### src/rtl/sparse_index_decoder.sv
// sparse_index_decoder: rebuilds absolute linear indices from a compressed
// (value, zero-run) activation stream and issues non-zeros as one-cycle
// dividend pulses to the index divider. Handles consumer stall, tile framing
// and index-range checking.
// Optional feature macro: SPARSE_IDX_NZCNT_EN adds nz_count (non-zeros issued
// in the current tile).
module sparse_index_decoder #(
  parameter int unsigned ROWS   = 16,
  parameter int unsigned COLS   = 16,
  parameter int unsigned N      = $clog2(ROWS*COLS) + 1,
  parameter int unsigned DATA_W = 16,
  parameter int unsigned ZRUN_W = 4
) (
  input  logic              clk,
  input  logic              rst,
  input  logic              in_valid,
  output logic              in_ready,
  input  logic [DATA_W-1:0] in_value,
  input  logic [ZRUN_W-1:0] in_zrun,
  input  logic              in_last,
  input  logic              out_stall,
  output logic              data_rdy,
  output logic [N-1:0]      dividend,
  output logic [DATA_W-1:0] out_value,
  output logic              out_last,
  output logic              tile_done,
  output logic              err_overflow
`ifdef SPARSE_IDX_NZCNT_EN
  ,
  output logic [N:0]        nz_count
`endif
);

  localparam int unsigned TILE    = ROWS * COLS;
  localparam logic [N:0]  IDX_MAX = (N+1)'(TILE - 1);

  typedef enum logic {ST_RUN, ST_ERR} state_t;

  state_t              state_q, state_d;
  logic [N-1:0]        base_q, base_d;
  logic                hold_valid_q, hold_valid_d;
  logic [N-1:0]        dividend_q, dividend_d;
  logic [DATA_W-1:0]   value_q, value_d;
  logic                last_q, last_d;
  logic                done_pend_q, done_pend_d;
  logic                err_q, err_d;

  logic                issue;
  logic                accept;
  logic [N:0]          idx;
  logic                overflow;

  // Issue, acceptance and index arithmetic; reset suppresses any pending issue
  assign issue    = ~rst & hold_valid_q & ~out_stall;
  assign in_ready = ~rst & ((state_q == ST_ERR) | ~hold_valid_q | ~out_stall);
  assign accept   = in_valid & in_ready;
  assign idx      = (N+1)'(base_q) + (N+1)'(in_zrun);
  assign overflow = (idx > IDX_MAX);

  assign data_rdy     = issue;
  assign dividend     = dividend_q;
  assign out_value    = value_q;
  assign out_last     = last_q;
  assign err_overflow = err_q;
  assign tile_done    = ~rst & ((issue & last_q) | done_pend_q);

  // Next-state: framing FSM, running base and holding register
  always_comb begin
    state_d      = state_q;
    base_d       = base_q;
    hold_valid_d = hold_valid_q & ~issue;
    dividend_d   = dividend_q;
    value_d      = value_q;
    last_d       = last_q;
    done_pend_d  = 1'b0;
    err_d        = err_q;

    case (state_q)
      ST_RUN: begin
        if (accept) begin
          if (overflow) begin
            // Offending entry is dropped; framing resyncs at in_last
            err_d = 1'b1;
            if (in_last) begin
              base_d      = '0;
              done_pend_d = 1'b1;
            end else begin
              state_d = ST_ERR;
            end
          end else begin
            base_d = in_last ? '0 : N'(idx + (N+1)'(1));
            if (in_value != '0) begin
              hold_valid_d = 1'b1;
              dividend_d   = idx[N-1:0];
              value_d      = in_value;
              last_d       = in_last;
            end else if (in_last) begin
              done_pend_d = 1'b1;
            end
          end
        end
      end
      ST_ERR: begin
        if (accept && in_last) begin
          base_d      = '0;
          done_pend_d = 1'b1;
          state_d     = ST_RUN;
        end
      end
      default: state_d = ST_RUN;
    endcase
  end

  // State registers with synchronous reset
  always_ff @(posedge clk) begin
    if (rst) begin
      state_q      <= ST_RUN;
      base_q       <= '0;
      hold_valid_q <= 1'b0;
      dividend_q   <= '0;
      value_q      <= '0;
      last_q       <= 1'b0;
      done_pend_q  <= 1'b0;
      err_q        <= 1'b0;
    end else begin
      state_q      <= state_d;
      base_q       <= base_d;
      hold_valid_q <= hold_valid_d;
      dividend_q   <= dividend_d;
      value_q      <= value_d;
      last_q       <= last_d;
      done_pend_q  <= done_pend_d;
      err_q        <= err_d;
    end
  end

`ifdef SPARSE_IDX_NZCNT_EN
  logic [N:0] cnt_q, cnt_d;

  // Per-tile issue count; reported value includes the current cycle's issue
  always_comb begin
    nz_count = cnt_q + (N+1)'(issue);
    cnt_d    = tile_done ? '0 : nz_count;
  end

  // Count register with synchronous reset
  always_ff @(posedge clk) begin
    if (rst) cnt_q <= '0;
    else     cnt_q <= cnt_d;
  end
`endif

endmodule

### config.mk
export PLATFORM = ihp-sg13g2
export DESIGN_NAME = sparse_index_decoder
export DESIGN_NICKNAME = d
export VERILOG_FILES = /design/src/rtl/sparse_index_decoder.sv
export SDC_FILE = /design/constraint.sdc
export NUM_CORES = 1
export LEC_CHECK = 0
export BUFFER_PORTS_ARGS = -buffer_cell sg13g2_buf_2
export CORE_MARGIN = 17
export CORE_UTILIZATION = 40
export CTS_BUF_LIST = sg13g2_buf_16
export CTS_CLUSTER_DIAMETER = 150
export DETAILED_ROUTE_END_ITERATION = 8
export PLACE_DENSITY_LB_ADDON = 0.15
export SYNTH_ARGS = -nofsm -noshare
export SYNTH_HDL_FRONTEND = slang
export SYNTH_SLANG_ARGS = --single-unit
### constraint.sdc
create_clock -name clk -period 1.2 [get_ports clk]
set_input_delay 0 -clock clk [delete_from_list [all_inputs] [get_ports clk]]
set_output_delay 0 -clock clk [all_outputs]
set_load 0.02 [all_outputs]
* Word level (Yosys, flattened, before mapping)
Index checks and enable logic that the tools add are counted.
Operators by class: order comparisons 1, equal/unequal tests 3, bitwise operators 16, reduce and logical (&&, ||, !) cells 5, add/sub/neg operators 2, muxes and demuxes 21
Operator list (count):
- 2-to-1 mux 9 bit | 5
- case mux 9 bit (2 select lines) | 1
- nonzero test 16 bit | 1
- 2-to-1 mux 1 bit | 13
- adder 9 x 4 -> 10 bit | 1
- > comparator 10 x 8 -> 1 bit (second input constant) | 1
- adder 9 x 1 -> 9 bit (second input constant) | 1
- AND 1 bit | 7
- NOT 1 bit | 6
- AND reduction 3 bit | 2
- case mux 1 bit (2 select lines) | 2
- AND reduction 4 bit | 1
- != test 3 bit (second input constant) | 1
- bitwise OR 1 bit | 3
- != test 2 x 1 -> 1 bit (second input constant) | 1
- != test 2 bit (second input constant) | 1
- logical AND 1 bit | 1
Word-level totals: input port bits 25, bits in registers 39, output and inout bits 30

* Logic depth before layout (Yosys ltp)
Gate-level depths: netlist of the first run.
word-level depth 9, depth in mapped cells 10

* Worst setup path before layout of the first run
No wires, ideal clock.
kind register to register, start register base_q[1], end register value_q[5] (netlist: out_value[5]), arrival 1.097 ns, data required time 1.073 ns, period minus slack after synthesis 1.224 ns, setup slack -0.024 ns, cell stages (with the launch flop) 9, cells stage by stage dfrbpq_1 a22oi_1 or3_2 a21o_2 nand4_1 buf_4 buf_8 nand2_1 a21oi_2
Between the ends: word-level cells in the longest chain between the ends 4
RTL lines:
- start: declaration | line 40 | logic [N-1:0] base_q, base_d;
- start signal: assignment | line 127 | base_q <= base_d;
- adder 9 x 4 -> 10 bit | line 57 | assign idx = (N+1)'(base_q) + (N+1)'(in_zrun);
- > comparator 10 x 8 -> 1 bit | line 58 | assign overflow = (idx > IDX_MAX);
- NOT 1 bit (no source line)
- AND reduction 4 bit (no source line)
- end signal: assignment | line 130 | value_q <= value_d;
- end: declaration | line 43 | logic [DATA_W-1:0] value_q, value_d;
No other way between the ends. A chain may end at the register's enable or synchronous reset.

* Worst setup path after layout of the first run
start register base_q[1], end register dividend_q[7] (netlist: dividend[7])
Between the ends: word-level cells in the longest chain between the ends 4
RTL lines:
- adder 9 x 4 -> 10 bit * | line 57
- > comparator 10 x 8 -> 1 bit | line 58
- NOT 1 bit (no source line)
- AND reduction 4 bit (no source line)
- end signal: assignment | line 129 | dividend_q <= dividend_d;
- end: declaration | line 42 | logic [N-1:0] dividend_q, dividend_d;
Every way passes the cells marked *; elsewhere a longest branch is shown, timed or not.

==> results.py, run 1 <==
metrics = {
    "route": {
        "wl_metal2_um": 4640,
        "drt-initial-drc-count": 70,
        "drt_wl_total_um": 8630,
        "dr.pass1.iters": 4,
        "drc": 0,
        "metal4_length_um": 142,
        "via_count": 2107,
        "routed-wl-metal3_um": 3850,
        "routed_via_density": 5.20,
        "ant_nets": 0,
        "routedWlPerCell_um": 21.3,
        "highest_layer": "Metal4",
    },
    "floorplan": {
        "die_y_um": 138,
        "core_area_mm2": 0.0106,
        "dieArea_mm2": 0.0191,
        "pin_count": 55,
        "initial_utilization_pct": 41.1,
        "tap_cells": 0,
        "die_w_um": 138,
        "row_count": 27,
    },
    "setup_path": {
        "path_buf_inv": 1,
        "crit_path_top_delay_cell": "and4_2",
        "r2r_end": "dividend[7]",
        "critPathRequiredTime_ns": 1.23,
        "worstPathMaxFanout": 8,
        "critPathLaunch": "base_q[1]",
        "path_delay_family": "simple AND/OR/NAND/NOR gates",
        "slowest_delay_ns": 0.27,
        "ff2ff_path_depth": 7,
        "timing.rr.start": "base_q[1]",
        "cp.arrival_ns": 1.32,
        "cp-start-kind": "flop",
        "critPathKind": "flop to flop",
        "end_kind": "flop",
        "r2r_slack_ns": -0.08,
        "cp_cell_sequence": "a22oi_1 -> or3_2 -> a21o_2 -> and4_2 -> buf_8 -> o21ai_1 -> a21oi_2",
    },
    "sta": {
        "drv_slew": 0,
        "worst_slack_ns": -0.0848,
        "drv_fanout": 0,
        "period_needed_ns": 1.28,
        "worst_slew_pin_slew_ns": 0.243,
        "rsz0062_at_grt": "true",
        "setup_violations": 31,
        "relSlewSlack_pct": 90.3,
        "max_freq_mhz": 778,
        "holdWs_ns": 0.0195,
        "post-route-period-util_pct": 107,
        "finalClockSkew_ns": 0.00399,
        "hold_violations": 0,
        "setup_tns_ns": -1.64,
    },
    "power": {
        "comb_power_share_pct": 10.2,
        "peakVddDrop_mv": 6.28,
        "p_per_area_mw_per_mm2": 648,
        "switching_power_w": 0.000697,
        "p_sw_share_pct": 18.3,
        "intPower_w": 0.00311,
        "clkPwrFrac_pct": 41.2,
        "p_leak_nw": 329,
        "seqPwrFrac_pct": 48.6,
    },
    "clock_network": {
        "cts_tree": "built",
        "clock_latency_ns": 0.16,
        "cts_buffer_depth": 2,
        "cts-root-buf": "buf_16",
        "holdBufCountCts": 0,
        "clk_pin_slew_ns": 0.02,
        "cts_max_level": 3,
        "cts_buffers": 9,
        "clock-sinks": 39,
    },
    "run_status": {
        "outcome": "complete, but fails checks",
        "violations": "negative setup slack",
    },
    "flow_run": {
        "drv_cap": 0,
    },
    "placed_design": {
        "hpwl_um": 6790,
        "globalplace.congestion": 0.487,
        "portBuffers": 54,
    },
    "global_routing": {
        "first_global_vias": 2291,
        "grtUsageTotal_pct": 6.27,
        "overflow": 0,
        "grt_pass1_wl_um": 13600,
        "grt_max_degree": 9,
        "antenna_found_initial": 0,
    },
    "synthesis": {
        "seq_area_frac_synth_pct": 43.9,
        "yosysTopAreaCell": "dfrbpq_1",
        "synth_cell_types": 38,
        "synth_area_mm2": 0.00435,
        "syn_inst": 260,
        "ys.warnings.count": 1,
        "synth.area.top_cells": "dfrbpq_1 44%, a21oi_2 6.3%, nand2_1 6.2%",
        "yosysTopAreaCellShare_pct": 43.9,
        "ys_ff_latch": 39,
        "synth_area_per_cell_um2": 16.7,
    },
    "hold_path": {
        "whs_endpoint": "out_value[6]",
        "min_from": "in_value[6]",
        "whs_path_depth": 3,
        "min_path_type": "input port to flop",
    },
    "cells_and_area": {
        "multi_input_area_mm2": 0.00208,
        "seq_area_mm2": 0.00192,
        "fin_nets": 425,
        "area_growth_pct": 35.2,
        "drive_above_1_share_pct": 34.8,
        "antenna_cells": 0,
        "num-fill-cells": 619,
    },
}
[cells by family after synthesis]
kind of cell	after synthesis	share of synthesized area [%]
multiplexers	1	0.417
AND/OR/NAND/NOR	114	24.0
XOR/XNOR	14	4.67
buffers and inverters	25	9.43
flip-flops	39	43.9
other	1	0.167
AO/OA/AOI/OAI	66	17.4
[placed cells by master, fill, tap and decap left out, types with 3 or more instances in the layout]
master / instances
dfrbpq_1: 36
nor2_1: 8
or3_1: 3
nand4_1: 4
nor4_1: 5
o21ai_1: 12
buf_1: 33
nand2_1: 33
or2_1: 6
xnor2_1: 9
tiehi: 39
dfrbpq_2: 3
a22oi_1: 5
nor2b_1: 3
nand3_1: 13
a21oi_1: 13
nor2_2: 4
nand2b_1: 3
nand2_2: 20
xor2_1: 5
buf_16: 11
buf_2: 63
inv_1: 15
buf_8: 7
a21oi_2: 25
a21o_1: 8
[routing by layer]
layer,global-route usage (%),vias to the layer above
Metal2,15.5,907
Metal1,-,1169
Metal4,0.171,0
Metal3,10.1,31
Metal5,0,-
[worst max-delay path by stage]
stage / slack [ns] / to / cells after the start
after floorplan: 0.02 / out_value[5] / 8
after global placement: -0.08 / out_value[14] / 7
after detailed placement: -0.12 / out_value[0] / 7
after CTS: -0.07 / dividend[7] / 7
after global routing: -0.14 / dividend[4] / 7
final: -0.08 / dividend[7] / 7
[synthesized netlist by cell type]
cell type	n
nand3_1	13
and3_1	2
and4_2	1
inv_4	1
nand2b_1	3
a22oi_1	5
nor2b_1	3
a21oi_2	19
a21oi_1	19
nor3_1	3
nor2_2	2
buf_2	1
a21o_2	1
buf_8	9
nand2_2	16
mux2_1	1
nor2_1	10
dfrbpq_1	39
nor4_1	5
inv_1	8
nand2_1	37
o21ai_1	12
or3_2	1
xor2_1	5
or3_1	3
and2_1	2
and4_1	1
or4_1	1
buf_4	2
xnor2_1	9
nand3b_1	1
buf_16	2
tiehi	1
a21o_1	8
nand4_1	4
or2_1	6
a221oi_1	2
buf_1	2
[through the flow]
| step | util (%) | setup slack (ns) | cell area (um2) | instances | total power, W |
|---|---|---|---|---|---|
| 4_1_cts | 54.3 | -0.0706 | 5740 | 404 | 0.00382 |
| 6_report | 55.6 | -0.0848 | 5880 | 405 | 0.00381 |
| 3_3_place_gp | 48.7 | -0.0763 | 5160 | 384 | 0.00221 |
| 3_5_place_dp | 48.7 | -0.116 | 5160 | 384 | 0.00221 |
| 5_1_grt | 55.6 | -0.136 | 5880 | 405 | 0.00393 |
| 2_1_floorplan | - | 0.0234 | 4630 | 298 | 0.00211 |
[area by class of cell]
| cell class | count | area share, % |
|---|---|---|
| Multi-Input combinational cell | 195 | 35.5 |
| Sequential cell | 39 | 32.6 |
| Timing Repair Buffer | 107 | 18.6 |
| Clock buffer | 9 | 6.94 |
| Tie cell | 39 | 4.81 |
| Inverter | 9 | 0.926 |
| Clock inverter | 7 | 0.648 |
[state kept, by name, summed over array words and instances, names as in the netlist]
name	count
base_q	9
out_value	16
dividend	9
err_overflow	1
out_last	1
done_pend_q	1
state_q	1
hold_valid_q	1
[worst min-delay path, delay by kind of cell]
| family | cells | cell delay, ns |
|---|---|---|
| AO/OA/AOI/OAI | 1 | 0.04 |
| AND/OR/NAND/NOR | 1 | 0.04 |
| buffers and inverters | 1 | 0.06 |
[repair_timing]
item,CTS,global route
setup buffers,4,1
endpoints found under the hold margin,0,0
setup endpoints to repair,32,36
resized for setup,17,19
pin swaps,24,16
[power groups by stage]
stage / registers, W / logic (W) / clock network [W]
global route: 0.00185 / 0.000428 / 0.00165
CTS: 0.00185 / 0.000370 / 0.00160
finish: 0.00185 / 0.000388 / 0.00157
global placement: 0.00186 / 0.000344 / 0
floorplan: 0.00188 / 0.000221 / 0
detailed placement: 0.00186 / 0.000346 / 0
No activity file was read; power rests on OpenSTA's default activity.
==> inputs of run 2 (changes only) <==
--- a/config.mk
+++ b/config.mk
@@ -6,6 +6,7 @@
 export NUM_CORES = 1
 export LEC_CHECK = 0
 export BUFFER_PORTS_ARGS = -buffer_cell sg13g2_buf_2
+export CORE_ASPECT_RATIO = 0.5
 export CORE_MARGIN = 17
 export CORE_UTILIZATION = 40
 export CTS_BUF_LIST = sg13g2_buf_16
==> constraint.sdc (replaced) <==
create_clock -name clk -period 1.2 [get_ports clk]
set_input_delay 0.06 -clock clk [delete_from_list [all_inputs] [get_ports clk]]
set_output_delay 0.06 -clock clk [all_outputs]
set_load 0.02 [all_outputs]
==> results.py, run 2 (synthesis gave the netlist of run 1 again) <==
metrics = {
    "run_status": {
        "outcome": "complete, but fails checks",
        "violations": "negative setup slack",
    },
    "route": {
        "dr.pass1.iters": 4,
        "drt_wl_total_um": 8950,
        "drc": 0,
        "drt-initial-drc-count": 119,
        "wl_metal2_um": 4920,
        "routed_via_density": 5.30,
        "ant_nets": 0,
        "via_count": 2206,
        "highest_layer": "Metal4",
        "routed-wl-metal3_um": 3810,
        "metal4_length_um": 223,
        "routedWlPerCell_um": 21.5,
    },
    "power": {
        "p_per_area_mw_per_mm2": 636,
        "p_total_w": 0.00381,
        "peakVddDrop_mv": 9.23,
        "p_leak_nw": 322,
    },
    "floorplan": {
        "die_w_um": 181,
        "dieArea_mm2": 0.0195,
        "pin_count": 55,
        "row_count": 19,
        "core_area_mm2": 0.0105,
        "initial_utilization_pct": 41.2,
        "die_y_um": 108,
        "tap_cells": 0,
    },
    "sta": {
        "worst_slew_pin_slew_ns": 0.250,
        "relSlewSlack_pct": 90.0,
        "finalClockSkew_ns": 0.00267,
        "rsz0062_at_grt": "true",
        "post-route-period-util_pct": 107,
        "max_freq_mhz": 780,
        "hold_violations": 0,
        "worst_slack_ns": -0.0828,
        "drv_slew": 0,
        "drv_fanout": 0,
        "period_needed_ns": 1.28,
        "setup_violations": 34,
    },
    "cells_and_area": {
        "antenna_cells": 0,
        "stdcell_count": 416,
        "fin_util_pct": 56.8,
        "fin_nets": 436,
        "drive_above_1_share_pct": 36.1,
        "final_cell_mix": "62 x buf_2, 44 x buf_1, 39 x tiehi",
        "largest_reg_flops": 16,
        "num-fill-cells": 602,
        "seq_area_mm2": 0.00191,
        "stdcell_area_mm2": 0.00599,
        "final_common_cell": "buf_2",
        "multi_input_area_mm2": 0.00212,
        "area_growth_pct": 37.8,
    },
    "clock_network": {
        "clock-sinks": 39,
        "clk_pin_slew_ns": 0.02,
        "cts-root-buf": "buf_16",
        "clock_latency_ns": 0.16,
        "cts_buffers": 9,
        "cts_buffer_depth": 2,
        "cts_max_level": 3,
        "cts_tree": "built",
    },
    "setup_path": {
        "cp.arrival_ns": 1.32,
        "cp-start-kind": "flop",
        "worstPathMaxFanout": 7,
        "critPathKind": "flop to flop",
        "critPathRequiredTime_ns": 1.23,
        "end_kind": "flop",
    },
    "placed_design": {
        "post-place-ws_ns": -0.103,
        "hpwl_um": 6980,
        "place_area_mm2": 0.00526,
        "portBuffers": 54,
        "dp.cells": 387,
        "globalplace.congestion": 0.516,
    },
    "flow_run": {
        "drv_cap": 0,
    },
    "global_routing": {
        "grtUsageTotal_pct": 6.47,
        "grt_max_degree": 9,
        "first_global_vias": 2331,
        "overflow": 0,
        "grt_pass1_wl_um": 14300,
        "antenna_found_initial": 0,
    },
    "hold_path": {
        "min_path_type": "input port to flop",
    },
}
[run 2: cell types whose count changed in the layout (fill, tap and decap cells not counted), moves of 2 or more]
cell      delta
nand2_1     -11
nand2_2     +11
buf_4        +2
dfrbpq_2     -2
buf_1       +11
dfrbpq_1     +2
[run 2: path summary, 6_finish.rpt]
path,depth (start not counted),slack [ns],startpoint,endpoint
min reg2reg,1,0.28,dividend[8],dividend[8]
max,8,-0.08,base_q[1],out_value[10]
max reg2reg,8,-0.08,base_q[1],out_value[10]
min,3,0.08,in_value[11],out_value[11]
[run 2: stage by stage]
stage,hold slack [ns],setup TNS (ns)
2_1_floorplan,0.142,0
3_3_place_gp,0.235,-0.372
3_5_place_dp,0.243,-2.27
4_1_cts,0.0641,-0.901
5_1_grt,0.0687,-4.91
6_report,0.0783,-1.89
[run 2: cell type report]
type	instances	area share [%]
sequential	39	31.9
inverter	9	0.909
multi-input combinational	195	35.4
clock buffer	9	6.81
tie	39	4.72
timing repair buffer	118	19.6
clock inverter	7	0.636
[run 2: critical path: stages, from the launching register on]
cell      delay, ns
dfrbpq_2       0.19
a22oi_1        0.15
or3_2          0.16
a21o_2         0.13
and4_2         0.23
buf_8          0.11
buf_16         0.08
nand2_2        0.05
a21oi_2        0.06
[run 2: what timing repair did]
action	4_1_cts	5_1_grt
gates resized for setup	21	19
setup endpoints to repair	33	38
hold buffers	0	0
setup buffers	8	8
endpoints found under the hold margin	0	0
pin swaps	24	22
[run 2: report_power, final]
group | total, W | internal, W | switching, W
Clock | 0.00156 | 0.00111 | 0.000455
Sequential | 0.00185 | 0.00183 | 0.0000200
Combinational | 0.000397 | 0.000176 | 0.000221
[run 2: per-layer routing]
metal | track usage, % | vias up
Metal5 | 0 | -
Metal4 | 0.0999 | 0
Metal3 | 9.66 | 42
Metal2 | 17.4 | 974
Metal1 | - | 1190
==> inputs of run 3 (changes only) <==
--- a/config.mk
+++ b/config.mk
@@ -13,6 +13,7 @@
 export CTS_CLUSTER_DIAMETER = 150
 export DETAILED_ROUTE_END_ITERATION = 8
 export PLACE_DENSITY_LB_ADDON = 0.15
+export SLEW_MARGIN = 20
 export SYNTH_ARGS = -nofsm -noshare
 export SYNTH_HDL_FRONTEND = slang
 export SYNTH_SLANG_ARGS = --single-unit
==> constraint.sdc (replaced) <==
create_clock -name clk -period 1.3 [get_ports clk]
set_input_delay 0.065 -clock clk [delete_from_list [all_inputs] [get_ports clk]]
set_output_delay 0.065 -clock clk [all_outputs]
set_load 0.02 [all_outputs]
==> results.py, run 3 (synthesis gave the netlist of run 1 again) <==
metrics = {
    "route": {
        "metal4_length_um": 73,
        "routedWlPerCell_um": 21.3,
        "wl_metal2_um": 4790,
        "routed_via_density": 5.39,
        "drt_wl_total_um": 8500,
        "drc": 0,
        "drt-initial-drc-count": 142,
        "routed-wl-metal3_um": 3630,
        "via_count": 2144,
        "ant_nets": 0,
        "dr.pass1.iters": 4,
    },
    "hold_path": {
        "min_path_type": "input port to flop",
    },
    "global_routing": {
        "grtUsageTotal_pct": 5.95,
        "first_global_vias": 2178,
        "grt_pass1_wl_um": 13300,
        "antenna_found_initial": 0,
        "grt_max_degree": 9,
        "overflow": 0,
    },
    "setup_path": {
        "timing.rr.start": "base_q[1]",
        "ff2ff_path_depth": 9,
        "cp.arrival_ns": 1.34,
        "worstPathMaxFanout": 6,
        "r2r_end": "base_q[5]",
        "r2r_slack_ns": -0.002,
        "critPathRequiredTime_ns": 1.34,
        "critical_path.endpoint": "base_q[5]",
        "critPathKind": "flop to flop",
        "critPathLaunch": "base_q[1]",
        "cp-start-kind": "flop",
        "end_kind": "flop",
    },
    "floorplan": {
        "tap_cells": 0,
        "pin_count": 55,
        "initial_utilization_pct": 41.2,
        "core_area_mm2": 0.0105,
        "dieArea_mm2": 0.0195,
        "die_y_um": 108,
        "row_count": 19,
        "die_w_um": 181,
    },
    "sta": {
        "relSlewSlack_pct": 90.3,
        "drv_slew": 0,
        "post-route-period-util_pct": 100,
        "period_needed_ns": 1.30,
        "rsz0062_at_grt": "true",
        "max_freq_mhz": 768,
        "drv_fanout": 0,
        "setup_violations": 1,
        "worst_slew_pin_slew_ns": 0.243,
        "worst_slack_ns": -0.00202,
        "setup_tns_ns": -0.00202,
        "holdWs_ns": 0.0851,
        "finalClockSkew_ns": 0.00156,
        "hold_violations": 0,
    },
    "placed_design": {
        "post-place-ws_ns": -0.0250,
        "place_area_mm2": 0.00508,
        "portBuffers": 54,
        "globalplace.congestion": 0.507,
        "hpwl_um": 6620,
    },
    "clock_network": {
        "clk_pin_slew_ns": 0.02,
        "cts_tree": "built",
        "cts-root-buf": "buf_16",
        "clock-sinks": 39,
        "cts_buffers": 9,
        "cts_buffer_depth": 2,
        "clock_latency_ns": 0.16,
        "cts_max_level": 3,
    },
    "cells_and_area": {
        "num-fill-cells": 619,
        "final_common_cell": "buf_2",
        "fin_nets": 424,
        "drive_above_1_share_pct": 35.9,
        "stdcell_area_mm2": 0.00581,
        "area_growth_pct": 33.5,
        "final_cell_mix": "58 x buf_2, 39 x tiehi, 37 x dfrbpq_1, 37 x buf_1, 34 x nand2_2",
        "largest_reg_flops": 16,
        "antenna_cells": 0,
    },
    "flow_run": {
        "drv_cap": 0,
    },
    "power": {
        "p_per_area_mw_per_mm2": 597,
        "peakVddDrop_mv": 7.75,
        "p_leak_nw": 330,
    },
    "run_status": {
        "violations": "negative setup slack",
        "outcome": "complete, but fails checks",
    },
}
## run 3: worst min-delay path by stage
stage | start | to | cells after the start
after detailed placement | in_value[5] | out_value[5] | 3
after floorplan | in_last | done_pend_q | 2
final | in_value[5] | out_value[5] | 3
after global routing | in_value[11] | out_value[11] | 3
after global placement | in_value[15] | out_value[15] | 3
after CTS | in_value[5] | out_value[5] | 3
## run 3: layout make-up
cell class                 count  area (um2)  area share (%)
multi-input combinational    195        2100            36.2
clock inverter                 1        5.44          0.0937
timing repair buffer         106        1040            17.9
tie                           39         283            4.87
clock buffer                   9         408            7.03
inverter                       9        54.4           0.937
sequential                    39        1910            33.0
## run 3: layer usage
layer / share of wire [%] / up-vias / GRT usage [%]
Metal1: - / 1162 / -
Metal4: 0.86 / 0 / 0
Metal3: 43 / 22 / 9.05
Metal5: 0 / - / 0
Metal2: 56 / 960 / 15.9
## run 3: repair_timing
| item | 4_1_cts | 5_1_grt |
|---|---|---|
| endpoints found under the setup margin | 18 | 35 |
| setup buffers | 3 | 13 |
| hold buffers | 0 | 0 |
| resized for setup | 3 | 34 |
| pin swaps | 2 | 35 |
## run 3: per-stage QoR
step	instances	power, W	util (%)
floorplan	298	0.00194	-
global placement	372	0.00202	48.1
detailed placement	372	0.00203	48.1
CTS	385	0.00345	52.4
global route	398	0.00357	55.1
finish	398	0.00347	55.1
## run 3: worst max-delay path, cell delays in order, from the launching register on
cell and delay (ns):
dfrbpq_2 0.18, a22oi_1 0.13, buf_2 0.12, o21ai_1 0.11
buf_1 0.10, a21o_1 0.13, o21ai_1 0.11, a21oi_2 0.09
buf_8 0.10, a21o_1 0.11
## run 3: where the power goes
part           switching (W)  internal [W]
clock               0.000397       0.00101
sequential         0.0000202       0.00169
combinational       0.000196      0.000155
total               0.000613       0.00285
